## src/rtl/cnn1d_pkg.sv

```systemverilog
// Shared constants and types for the 1-D CNN datapath blocks.
package cnn1d_pkg;

   localparam int DATA_WIDTH = 12;

   typedef enum logic {ARB_RUN, ARB_DRAIN} xor_net_arb_state_t;

endpackage

```

## src/rtl/tag_fifo.sv

```systemverilog
// In-order FIFO of requester IDs for samples currently inside the network.
module tag_fifo #(
   parameter int WIDTH = 2,
   parameter int DEPTH = 8
) (
   input  logic                     clk,
   input  logic                     rst,
   input  logic                     push,
   input  logic [WIDTH-1:0]         push_data,
   input  logic                     pop,
   output logic [WIDTH-1:0]         head,
   output logic                     full,
   output logic                     empty,
   output logic [$clog2(DEPTH):0]   count
);

   localparam int PW = $clog2(DEPTH);
   localparam int CW = PW + 1;

   logic [WIDTH-1:0] mem [DEPTH];
   logic [PW-1:0]    wr_ptr;
   logic [PW-1:0]    rd_ptr;
   logic             push_ok;
   logic             pop_ok;

   // A push while full is dropped even if a pop frees a slot in the same cycle.
   assign full    = (count == CW'(DEPTH));
   assign empty   = (count == '0);
   assign push_ok = push && !full;
   assign pop_ok  = pop && !empty;
   assign head    = mem[rd_ptr];

   always_ff @(posedge clk or negedge rst) begin
      if (!rst) begin
         wr_ptr <= '0;
         rd_ptr <= '0;
         count  <= '0;
      end else begin
         if (push_ok) wr_ptr <= wr_ptr + PW'(1);
         if (pop_ok)  rd_ptr <= rd_ptr + PW'(1);
         case ({push_ok, pop_ok})
            2'b10:   count <= count + CW'(1);
            2'b01:   count <= count - CW'(1);
            default: count <= count;
         endcase
      end
   end

   always_ff @(posedge clk) begin
      if (push_ok) mem[wr_ptr] <= push_data;
   end

endmodule

```

## src/rtl/xor_net_arbiter.sv

```systemverilog
// Round-robin scheduler sharing one xor_net between NUM_REQ requesters,
// routing each network result back to its issuer via an in-order tag FIFO.
module xor_net_arbiter
   import cnn1d_pkg::*;
#(
   parameter int NUM_REQ   = 4,
   parameter int TAG_DEPTH = 8
) (
   input  logic                        clk,
   input  logic                        rst,
   input  logic [NUM_REQ-1:0]          req_valid,
   output logic [NUM_REQ-1:0]          req_ready,
   input  logic [DATA_WIDTH-1:0]       req_data [0:NUM_REQ-1][0:1],
   output logic [NUM_REQ-1:0]          rsp_valid,
   input  logic [NUM_REQ-1:0]          rsp_ready,
   output logic [DATA_WIDTH-1:0]       rsp_data,
   output logic [1:0]                  net_valid_in,
   input  logic [1:0]                  net_ready_in,
   output logic [DATA_WIDTH-1:0]       net_data_in [0:1],
   input  logic                        net_valid_out,
   output logic                        net_ready_out,
   input  logic [DATA_WIDTH-1:0]       net_data_out,
   input  logic                        drain_req,
   output logic                        drain_done,
   output logic [$clog2(TAG_DEPTH):0]  outstanding,
   output logic                        err_orphan,
   output xor_net_arb_state_t          state_dbg
);

   localparam int TAG_W = $clog2(NUM_REQ);

   xor_net_arb_state_t state;
   xor_net_arb_state_t state_nxt;
   logic [TAG_W-1:0]   ptr;
   logic [TAG_W-1:0]   grant;
   logic [TAG_W-1:0]   head;
   logic               fifo_full;
   logic               fifo_empty;
   logic               can_issue;
   logic               issue;
   logic               pop;

   // First requester with valid set, searching from start upward modulo NUM_REQ.
   function automatic logic [TAG_W-1:0] rr_pick(input logic [NUM_REQ-1:0] valid,
                                                input logic [TAG_W-1:0]   start);
      logic [TAG_W-1:0] pick;
      logic [TAG_W-1:0] idx;
      pick = start;
      for (int k = NUM_REQ - 1; k >= 0; k--) begin
         idx = TAG_W'((int'(start) + k) % NUM_REQ);
         if (valid[idx]) pick = idx;
      end
      return pick;
   endfunction

   // Every channel transfers on a cycle where valid and ready are both high;
   // valid never waits on ready, and data is meaningful only while valid is high.
   assign grant          = rr_pick(req_valid, ptr);
   assign can_issue      = rst && (state == ARB_RUN) && (|req_valid) && !fifo_full;
   assign issue          = can_issue && (&net_ready_in);
   assign net_valid_in   = {2{can_issue}};
   assign net_data_in[0] = req_data[grant][0];
   assign net_data_in[1] = req_data[grant][1];

   always_comb begin
      req_ready        = '0;
      req_ready[grant] = issue;
   end

   // Results are steered by the oldest tag; with no tag the result is held in the network.
   always_comb begin
      rsp_valid       = '0;
      rsp_valid[head] = net_valid_out && !fifo_empty;
   end

   assign rsp_data      = net_data_out;
   assign net_ready_out = !fifo_empty && rsp_ready[head];
   assign pop           = net_valid_out && net_ready_out;
   assign state_dbg     = state;

   tag_fifo #(
      .WIDTH (TAG_W),
      .DEPTH (TAG_DEPTH)
   ) u_tag_fifo (
      .clk       (clk),
      .rst       (rst),
      .push      (issue),
      .push_data (grant),
      .pop       (pop),
      .head      (head),
      .full      (fifo_full),
      .empty     (fifo_empty),
      .count     (outstanding)
   );

   always_ff @(posedge clk or negedge rst) begin
      if (!rst) begin
         state <= ARB_RUN;
      end else begin
         state <= state_nxt;
      end
   end

   always_comb begin
      state_nxt  = state;
      drain_done = 1'b0;
      case (state)
         ARB_RUN: begin
            if (drain_req) state_nxt = ARB_DRAIN;
         end
         ARB_DRAIN: begin
            if (!drain_req) state_nxt = ARB_RUN;
            drain_done = (outstanding == '0);
         end
         default: state_nxt = ARB_RUN;
      endcase
   end

   always_ff @(posedge clk or negedge rst) begin
      if (!rst) begin
         ptr        <= '0;
         err_orphan <= 1'b0;
      end else begin
         if (issue) ptr <= (grant == TAG_W'(NUM_REQ - 1)) ? '0 : grant + TAG_W'(1);
         if (net_valid_out && fifo_empty) err_orphan <= 1'b1;
      end
   end

endmodule

```

## config.mk

```make
export PLATFORM = ihp-sg13g2
export DESIGN_NAME = xor_net_arbiter
export DESIGN_NICKNAME = d
export VERILOG_FILES = /design/src/rtl/cnn1d_pkg.sv /design/src/rtl/tag_fifo.sv /design/src/rtl/xor_net_arbiter.sv
export SDC_FILE = /design/constraint.sdc
export NUM_CORES = 1
export LEC_CHECK = 0
export BUFFER_PORTS_ARGS = -buffer_cell sg13g2_buf_2
export CAP_MARGIN = 20
export CORE_MARGIN = 22
export CORE_UTILIZATION = 50
export CTS_CLUSTER_SIZE = 7
export DETAILED_ROUTE_END_ITERATION = 10
export GPL_TIMING_DRIVEN = 0
export PLACE_DENSITY = 0.95
export SYNTH_ARGS = -nofsm -noshare
export SYNTH_HDL_FRONTEND = slang
export SYNTH_HIERARCHICAL = 1
export SYNTH_SLANG_ARGS = --single-unit
```

## constraint.sdc

```tcl
create_clock -name clk -period 3 [get_ports clk]
set_input_delay 0.9 -clock clk [delete_from_list [all_inputs] [get_ports clk]]
set_output_delay 0.9 -clock clk [all_outputs]
set_load 0.01 [all_outputs]
```

==> flow_summary.yaml, run 1 <==
status:
  status: "finished, final reports clean"
grt:
  grt_pass1_vias: 3062
  grt_max_degree: 9
  antenna_found_initial: 0
  gr-usage-all-layers_pct: 10.2
  grt_overflow: 0
  grt_pass1_wl_microns: 21900
route:
  first_pass_iters: 4
  wl_per_cell_microns: 28.8
  drt-initial-drc-count: 221
  wirelength_microns: 15400
  vias: 3066
  drc: 0
  postRouteAntennaNets: 0
  via_per_inst: 5.74
yosys:
  synth.yosys.seq_area_share_pct: 31.5
  synth.avg_cell_area_sq_um: 14.7
  ys_types: 35
  netlist_area_sq_mm: 0.00467
  syn_inst: 318
  ys_warn_count: 4
  synth-seq-cells: 30
min_path:
  holdPathEnd: "err_orphan"
  min_path_type: "reg -> reg"
  hp-start: "err_orphan"
  min_path_cells: 1
sta:
  drv_fanout: 0
  relSlewSlack_pct: 90.8
  fmax_ghz: 0.344
  final-setup-viol-count: 0
  hold_ws_ns: 0.293
  fin_crit_ns: 2.91
  skew_ns: 0.00752
  tns_ns: 0
  post-route-period-util_pct: 96.9
  grt_setup_unrepaired: "false"
  hold_viol_final: 0
  worst-slew-pin-transition_ns: 0.232
  drv_slew: 0
placed_design:
  port_buffers: 163
  gp_congestion: 0.652
  placed_area_sq_mm: 0.00645
  hpwl_microns: 13000
die:
  fp.coreArea_sq_mm: 0.00912
  core.rowCount: 25
  pin_count: 176
  die_x_microns: 141
  die_h_microns: 141
  dieArea_sq_mm: 0.0198
  tapCellCount: 0
  initial_core_util_pct: 51.2
worst_setup_path:
  cp_max_fo: 8
  slowest_stage: "buf_2"
  crit_top_cell: "buf_2"
  path_cells: "buf_2 -> nor2_1 -> a21oi_1 -> o21ai_1 -> nand2_1 -> buf_4 -> buf_4 -> buf_2 -> buf_2 -> a21oi_2 -> a22oi_1 -> buf_2"
  r2r-end: "u_tag_fifo/mem[5][0]"
  setup.worst_path.start_class: "primary input"
  path_buf_inv: 6
  cpPeakStageDelay_ns: 0.15
  end_kind: "output pin"
  required_ns: 2.10
  r2r_start: "u_tag_fifo/count[2]"
  worstSetupPathType: "in -> out"
  arrival_ns: 2.01
  rrSetupSlack_ns: 0.67
  crit_family: "buffers and inverters"
  ff2ff_path_depth: 14
cells_and_area:
  nNetsFinal: 656
  diodes: 0
  final_cell_mix: "buf_2 (180), nand2_1 (55), a21oi_1 (34)"
  drive_gt1_share_pct: 44.2
  areaGrowthSynthToFinish_pct: 43.9
  utilization_pct: 73.7
  design_area_sq_mm: 0.00672
  layout_commonest_cell: "buf_2"
flow_run:
  maxCapViolations: 0
power_and_ir_drop:
  p_leak_nw: 215
  power_density_mw_per_mm2: 323
  peakVddDrop_v: 0.00262
cts:
  cts-root-buf: "buf_4"
  clock-sinks: 30
  cts_tree: "done"
  htree_levels: 3
  insertion_delay_ns: 0.22
  cts_made_buffers: 9
  postCtsHoldBufs: 0
  cts_buffer_depth: 2
  cts_setup_buffers: 0
  path_clk_slew_ns: 0.04
## flip-flops by register name, summed over array words and instances, names as in the netlist
name,flops
u_tag_fifo/wr_ptr,3
ptr,2
u_tag_fifo/mem,16
state_dbg,1
err_orphan,1
u_tag_fifo/rd_ptr,3
u_tag_fifo/count,4
## where the power goes
group	switching, W	internal [W]
Clock	0.0000955	0.000111
Combinational	0.000568	0.000591
Sequential	0.0000840	0.000720
## cells by family after synthesis
family / share of synthesized area, %
xor+xnor: 2.18
compound gates: 21.2
other cells: 0.155
buf+inv: 12.2
flops: 31.5
simple gates: 21.4
mux: 11.5
## layer usage
metal   wire length [microns]  GRT usage (%)  vias up
Metal1                      -              -     1558
Metal2                   7800           25.0     1400
Metal3                   7080           16.8      104
Metal4                    477          0.143        4
Metal5                     15              0        -
## synth_stat cells, drive strengths merged
| cell | number | share of area, % |
|---|---|---|
| xor2 | 1 | 0.31 |
| nand3b | 4 | 1.1 |
| nand4 | 5 | 1.2 |
| and4 | 1 | 0.31 |
| and2 | 3 | 0.58 |
| nand3 | 8 | 1.6 |
| nor4 | 3 | 0.70 |
| mux2 | 19 | 7.4 |
| tiehi | 1 | 0.16 |
| dfrbpq | 30 | 31 |
| inv | 12 | 2.3 |
| and3 | 1 | 0.27 |
| o21ai | 9 | 1.7 |
| a22oi | 26 | 6.0 |
| nand2b | 6 | 1.2 |
| buf | 35 | 9.9 |
| nor3 | 10 | 2.1 |
| xnor2 | 6 | 1.9 |
| a21o | 2 | 0.54 |
| mux4 | 5 | 4.1 |
| nor2b | 8 | 1.6 |
| nor2 | 13 | 2.1 |
| nand2 | 56 | 8.8 |
| a21oi | 54 | 13 |
## timing repair
item                                   4_1_cts  5_1_grt
setup endpoints to repair                   21       22
resized for setup                           11       16
endpoints found under the hold margin        0        0
pin swaps                                    0        4
## cell type report
class	count	area, sq um
Inverter	12	107
Clock buffer	9	131
Buffer	35	486
Sequential cell	30	1470
Tie cell	16	116
Timing Repair Buffer	190	1760
Clock inverter	2	10.9
Fill cell	376	2400
Multi-Input combinational cell	240	2640
## worst register-to-register path, stage by stage, from the launching register on
cell	delay, ns
dfrbpq_1	0.21
buf_1	0.17
nor3_2	0.10
nand2_2	0.05
buf_1	0.17
inv_2	0.08
nor4_2	0.19
nand3_1	0.11
buf_1	0.09
buf_1	0.15
inv_1	0.16
buf_2	0.13
buf_1	0.16
nand4_1	0.25
mux2_1	0.21
## through the flow
stage	instances	setup slack, ns	total power (W)
6_report	534	0.0944	0.00217
4_1_cts	534	0.00170	0.00212
3_5_place_dp	523	-0.244	0.00190
2_1_floorplan	333	0.479	0.00150
3_3_place_gp	496	0.198	0.00181
5_1_grt	534	0.00483	0.00228
## how the worst max path moves through the flow
stage / from / endpoint / cells after the start
floorplan: req_valid[3] / net_data_in[10] / 9
detailed placement: req_valid[1] / net_data_in[10] / 14
global placement: rst / req_ready[2] / 7
global route: req_valid[1] / net_data_in[5] / 14
CTS: req_valid[1] / net_data_in[4] / 14
finish: req_valid[1] / net_data_in[15] / 12
Note: power is estimated with default switching activity, not from simulation.
==> run 2, diff against run 1 <==
Settings changed: CORE_UTILIZATION 50 to 48, SYNTH_HIERARCHICAL 1 to unset.
==> run 2 against run 1 <==
  * The run now ends with negative setup slack unresolved
  * Register-to-register slack better by 0.73 ns
  * Non-clock buffer count is 16 lower
  * Maximum frequency is 4.1% lower
  * Clock power hardly changed
  * Sequential share of layout area is 2.7 points higher
  * Critical path type unchanged
  * Largest power group unchanged
  * Highest routed layer is now Metal4
==> flow_summary.yaml, run 2 <==
status:
  status: "complete, but fails checks"
  violations: "negative setup slack"
placed_design:
  dp.cells: 386
  placed_area_sq_mm: 0.00570
  port_buffers: 163
  gp_congestion: 0.751
  hpwl_microns: 12400
min_path:
  min_path_type: "reg -> reg"
  hp-start: "err_orphan"
worst_setup_path:
  rrSetupSlack_ns: 1.40
  setup.worst_path.start_class: "primary input"
  r2r_start: "u_tag_fifo.count[0]"
  arrival_ns: 2.13
  critPathLaunch: "rst"
  required_ns: 2.10
  worstSetupPathType: "in -> out"
  end_kind: "output pin"
  cp_max_fo: 8
yosys:
  ys_types: 31
  yosys.area.top_type: "dfrbpq_1"
  synth_xor_area_share_pct: 4.31
  synth_area_leaders: "dfrbpq_1 (36%), mux4_1 (25%), mux2_1 (8.5%)"
  synth.avg_cell_area_sq_um: 20.4
  synth-seq-cells: 30
  syn_inst: 198
  synth_comb_area_leader: "multiplexers"
  synth_compound_area_share_pct: 5.07
  synth_common_cells: "dfrbpq_1 (30), mux4_1 (27), buf_1 (21), mux2_1 (19), nand2_1 (11)"
  synth-main-ff-cell: "dfrbpq_1"
  synthSimpleGateAreaFrac_pct: 12.1
  synth.most_common_cell: "dfrbpq_1"
  synth.yosys.seq_area_share_pct: 36.4
  netlist_area_sq_mm: 0.00404
  ys_warn_count: 1
  synth_top_cell_area_share_pct: 36.4
  muxShareOfSynthArea_pct: 34.5
grt:
  antenna_found_initial: 0
  grt_pass1_wl_microns: 20100
  grt_pass1_vias: 2467
  grt_overflow: 0
  gr-usage-all-layers_pct: 10.7
  grt_max_degree: 9
die:
  tapCellCount: 0
  dieArea_sq_mm: 0.0184
  die_h_microns: 136
  initial_core_util_pct: 48.8
  pin_count: 176
  die_x_microns: 136
  core.rowCount: 24
  fp.coreArea_sq_mm: 0.00827
cts:
  postCtsHoldBufs: 0
  insertion_delay_ns: 0.22
  cts_buffer_depth: 2
  htree_levels: 3
  clock-sinks: 30
  cts-root-buf: "buf_4"
  cts_tree: "done"
  cts_made_buffers: 9
  path_clk_slew_ns: 0.04
sta:
  worst-slew-pin-transition_ns: 0.309
  post-route-period-util_pct: 101
  final-setup-viol-count: 2
  drv_fanout: 0
  relSlewSlack_pct: 87.7
  skew_ns: 0.00892
  fin_crit_ns: 3.03
  fin_ws_ns: -0.0300
  tns_ns: -0.0337
  fmax_ghz: 0.330
  hold_ws_ns: 0.289
  drv_slew: 0
  hold_viol_final: 0
route:
  wirelength_microns: 14500
  first_pass_iters: 4
  drc: 0
  via_per_inst: 5.93
  vias: 2408
  wl_per_cell_microns: 35.7
  postRouteAntennaNets: 0
  drt-initial-drc-count: 205
cells_and_area:
  largest_register_ffs: 16
  layout_commonest_cell: "buf_2"
  design_area_sq_mm: 0.00597
  areaGrowthSynthToFinish_pct: 47.9
  final_cell_mix: "buf_2 (171), buf_1 (30), dfrbpq_1 (30)"
  largest-register: "u_tag_fifo.mem"
  num-fill-cells: 322
  instances_no_fill: 406
  nNetsFinal: 528
  largestRegisters: "u_tag_fifo.mem x16, u_tag_fifo.count x4"
  drive_gt1_share_pct: 47.5
  diodes: 0
power_and_ir_drop:
  power_density_mw_per_mm2: 366
  finalPower_w: 0.00219
  peakVddDrop_v: 0.00233
  p_leak_nw: 203
flow_run:
  maxCapViolations: 0
## run 2: changes by cell type in the layout (fill, tap and decap cells not counted), moves of 4 or more
cell,previous run,this run
nand2_1,55,10
buf_8,9,2
nor2_1,12,7
buf_2,180,171
xnor2_1,6,10
nor3_1,9,5
mux4_1,5,27
a21oi_2,20,0
nand2b_1,6,2
inv_2,4,0
a21oi_1,34,3
a22oi_1,26,3
## run 2: kinds of logic (layout without fill, tap and decap cells)
logic type | count (synthesis) | in the layout
XOR/XNOR | 12 | 12
AO/OA/AOI/OAI | 20 | 20
buffers and inverters | 33 | 226
flip-flops | 30 | 30
AND/OR/NAND/NOR | 55 | 55
multiplexers | 47 | 47
other | 1 | 16
## run 2: worst max-delay path: stages
cell and delay (ns):
buf_2 0.06, buf_2 0.15, nand2b_1 0.11, a221oi_1 0.17, buf_1 0.12, buf_1 0.07
buf_1 0.07, buf_1 0.06, buf_1 0.06, buf_1 0.09, buf_1 0.10, buf_1 0.07
buf_2 0.08
## run 2: repair_timing
action,in CTS,in global routing
setup endpoints to repair,27,23
resized for setup,9,9
setup buffers,2,8
endpoints found under the hold margin,0,0
## run 2: per-stage QoR
step / worst slack, ns / utilization [%]
5_1_grt: -0.0954 / 72.2
4_1_cts: 0.0119 / 71.0
6_report: -0.0300 / 72.2
2_1_floorplan: 0.199 / -
3_3_place_gp: -0.106 / 68.0
3_5_place_dp: -0.278 / 68.9
## run 2: path summary, 6_finish.rpt
check                                       endpoint  cells past startpoint
worst max-delay path                 net_valid_in[0]                     13
worst min-delay path                      err_orphan                      1
worst max register to register  u_tag_fifo.mem[3][0]                      8
worst min register to register            err_orphan                      1
max in group asynchronous       u_tag_fifo.rd_ptr[1]                      2
min in group asynchronous                  state_dbg                      2
## run 2: layout make-up
class	instances	area, sq um	share of cell area [%]
Multi-Input combinational cell	134	2280	38.2
Timing Repair Buffer	183	1670	27.9
Sequential cell	30	1470	24.6
Buffer	26	265	4.43
Clock buffer	9	131	2.19
Tie cell	16	116	1.94
Inverter	6	32.7	0.547
Clock inverter	2	10.9	0.182
## run 2: where the power goes
| group | internal [W] | switching (W) |
|---|---|---|
| Sequential | 0.000750 | 0.000101 |
| Combinational | 0.000673 | 0.000454 |
| Clock | 0.000111 | 0.0000970 |
## run 2: metal layers
metal   share of wire [%]  vias to the layer above  track usage (%)  routed length [microns]
Metal1                  -                     1178                -                        -
Metal2                 44                     1112             24.7                     6340
Metal3                 50                      118             18.7                     7240
Metal4                6.2                        0            0.238                      897
Metal5                  0                        -                0                        0
==> run 3, diff against run 2 <==
Settings changed: CORE_MARGIN 22 to unset, CORE_UTILIZATION 48 to 50, RECOVER_POWER set to 50, SYNTH_HIERARCHICAL set to 1.
==> run 3 against run 2 <==
  * The run now ends clean
  * Wire length shrank 0.93%
  * Combinational power is essentially flat
  * Die area down 5.9%
  * Core utilization is 1.6 points higher
  * Critical path depth increased by 1
  * Critical path type unchanged
  * Critical endpoint is now net_data_in[11]
  * Largest power group unchanged
  * Highest routed layer is now Metal5
==> flow_summary.yaml, run 3 (synthesis gave the netlist of run 1 again) <==
route:
  wl_per_cell_microns: 26.9
  postRouteAntennaNets: 0
  metal3_length_microns: 6530
  drc: 0
  vias: 3122
  wl_metal2_microns: 6960
  first_pass_iters: 5
  route.metal4.wl_microns: 848
  wirelength_microns: 14300
  routed.top_layer: "Metal5"
  drt-initial-drc-count: 271
  via_per_inst: 5.85
cts:
  cts_made_buffers: 9
  cts_tree: "done"
  path_clk_slew_ns: 0.04
  cts_setup_buffers: 0
  cts-root-buf: "buf_4"
  clock-sinks: 30
  cts_buffer_depth: 2
  htree_levels: 3
  insertion_delay_ns: 0.21
power_and_ir_drop:
  switching_share_pct: 34.1
  peakVddDrop_v: 0.00352
  p_leak_nw: 207
  clockPowerShare_pct: 9.3
  comb_power_share_pct: 53.6
  power_density_mw_per_mm2: 322
  p_seq_share_pct: 37.0
  internal-power_w: 0.00142
  p_switching_w: 0.000737
worst_setup_path:
  worstSetupPathType: "in -> out"
  end_kind: "output pin"
  required_ns: 2.10
  arrival_ns: 2.01
  setup.worst_path.start_class: "primary input"
  cp_max_fo: 8
  rrSetupSlack_ns: 0.65
  r2r_start: "u_tag_fifo/count[2]"
  ff2ff_path_depth: 14
  r2r-end: "u_tag_fifo/mem[6][1]"
cells_and_area:
  largestRegisters: "u_tag_fifo/mem x16, u_tag_fifo/count x4"
  drive_gt1_share_pct: 39.1
  areaGrowthSynthToFinish_pct: 43.3
  multi_input_area_sq_mm: 0.00263
  register_area_sq_mm: 0.00147
  layout_commonest_cell: "buf_2"
  nNetsFinal: 656
  instances_no_fill: 534
  largest_register_ffs: 16
  diodes: 0
  largest-register: "u_tag_fifo/mem"
  final_cell_mix: "buf_2 (152), nand2_1 (55), buf_1 (54)"
  num-fill-cells: 406
placed_design:
  port_buffers: 163
  hpwl_microns: 12400
  dp.cells: 523
  gp_congestion: 0.652
die:
  fp.coreArea_sq_mm: 0.00907
  tapCellCount: 0
  pin_count: 176
  core.rowCount: 25
  dieArea_sq_mm: 0.0173
  initial_core_util_pct: 51.5
  die_h_microns: 132
  die_x_microns: 132
sta:
  fmax_ghz: 0.343
  worst-slew-pin-transition_ns: 0.251
  fin_crit_ns: 2.91
  hold_ws_ns: 0.285
  drv_slew: 0
  skew_ns: 0.00200
  hold_viol_final: 0
  post-route-period-util_pct: 97.1
  relSlewSlack_pct: 90.0
  drv_fanout: 0
  tns_ns: 0
  final-setup-viol-count: 0
min_path:
  hp-start: "err_orphan"
  min_path_cells: 1
  min_path_type: "reg -> reg"
  holdPathEnd: "err_orphan"
grt:
  antenna_found_initial: 0
  grt_pass1_vias: 3085
  gr-usage-all-layers_pct: 11.0
  grt_max_degree: 9
  grt_pass1_wl_microns: 21400
  grt_overflow: 0
status:
  status: "finished, final reports clean"
flow_run:
  maxCapViolations: 0
-- run 3: changes by cell type in the layout (fill, tap and decap cells not counted), sizes merged, moves of 4 or more --
cell,change
a21oi,+51
a22oi,+23
nand2b,+4
inv,+6
mux4,-22
nand2,+45
xnor2,-4
buf,+16
nor2,+6
-- run 3: area by class of cell --
class | instances | area share (%)
buffer | 35 | 7.24
clock buffer | 9 | 1.95
inverter | 12 | 1.60
timing repair buffer | 190 | 26.1
tie | 16 | 1.74
multi-input combinational | 240 | 39.3
clock inverter | 2 | 0.163
sequential | 30 | 22.0
-- run 3: per-layer routing --
layer / vias to the layer above / GRT usage [%]
Metal2: 1407 / 28.0
Metal5: - / 0
Metal1: 1564 / -
Metal3: 149 / 17.3
Metal4: 2 / 0.326
-- run 3: worst max-delay path: stages --
cell and delay (ns):
buf_2 0.09, nor2_1 0.07, a21oi_1 0.07, o21ai_1 0.11, nand2_1 0.07, buf_4 0.09
buf_8 0.09, inv_4 0.04, buf_8 0.08, buf_8 0.08, buf_8 0.08, a21oi_1 0.04
a22oi_1 0.10, buf_2 0.12
-- run 3: repair_timing --
action,CTS,global route
resized for setup,11,20
setup endpoints to repair,22,21
pin swaps,0,5
endpoints found under the hold margin,0,0
hold buffers,0,0
-- run 3: per-stage QoR --
step           area, sq um  total power, W  util, %  setup slack, ns
6_report              6690         0.00216     73.8           0.0877
5_1_grt               6690         0.00228     73.8         -0.00997
4_1_cts               6630         0.00212     73.1         -0.00265
3_5_place_dp          6450         0.00190     71.1           -0.317
3_3_place_gp          6260         0.00181     69.0            0.201
2_1_floorplan         4780         0.00150        -            0.479
-- run 3: power by group through the flow --
| stage | Sequential (W) | Clock (W) | Combinational, W |
|---|---|---|---|
| 3_3_place_gp | 0.000812 | 0 | 0.000995 |
| 2_1_floorplan | 0.000794 | 0 | 0.000706 |
| 4_1_cts | 0.000801 | 0.000203 | 0.00111 |
| 5_1_grt | 0.000813 | 0.000221 | 0.00125 |
| 6_report | 0.000799 | 0.000202 | 0.00116 |
| 3_5_place_dp | 0.000807 | 0 | 0.00109 |
-- run 3: worst max path at each step --
stage,start,to
final,req_valid[0],net_data_in[11]
after global routing,req_valid[1],net_data_in[6]
after CTS,req_valid[1],net_data_in[11]
after detailed placement,req_valid[0],net_data_in[11]
after global placement,rst,req_ready[0]
after floorplan,req_valid[3],net_data_in[10]
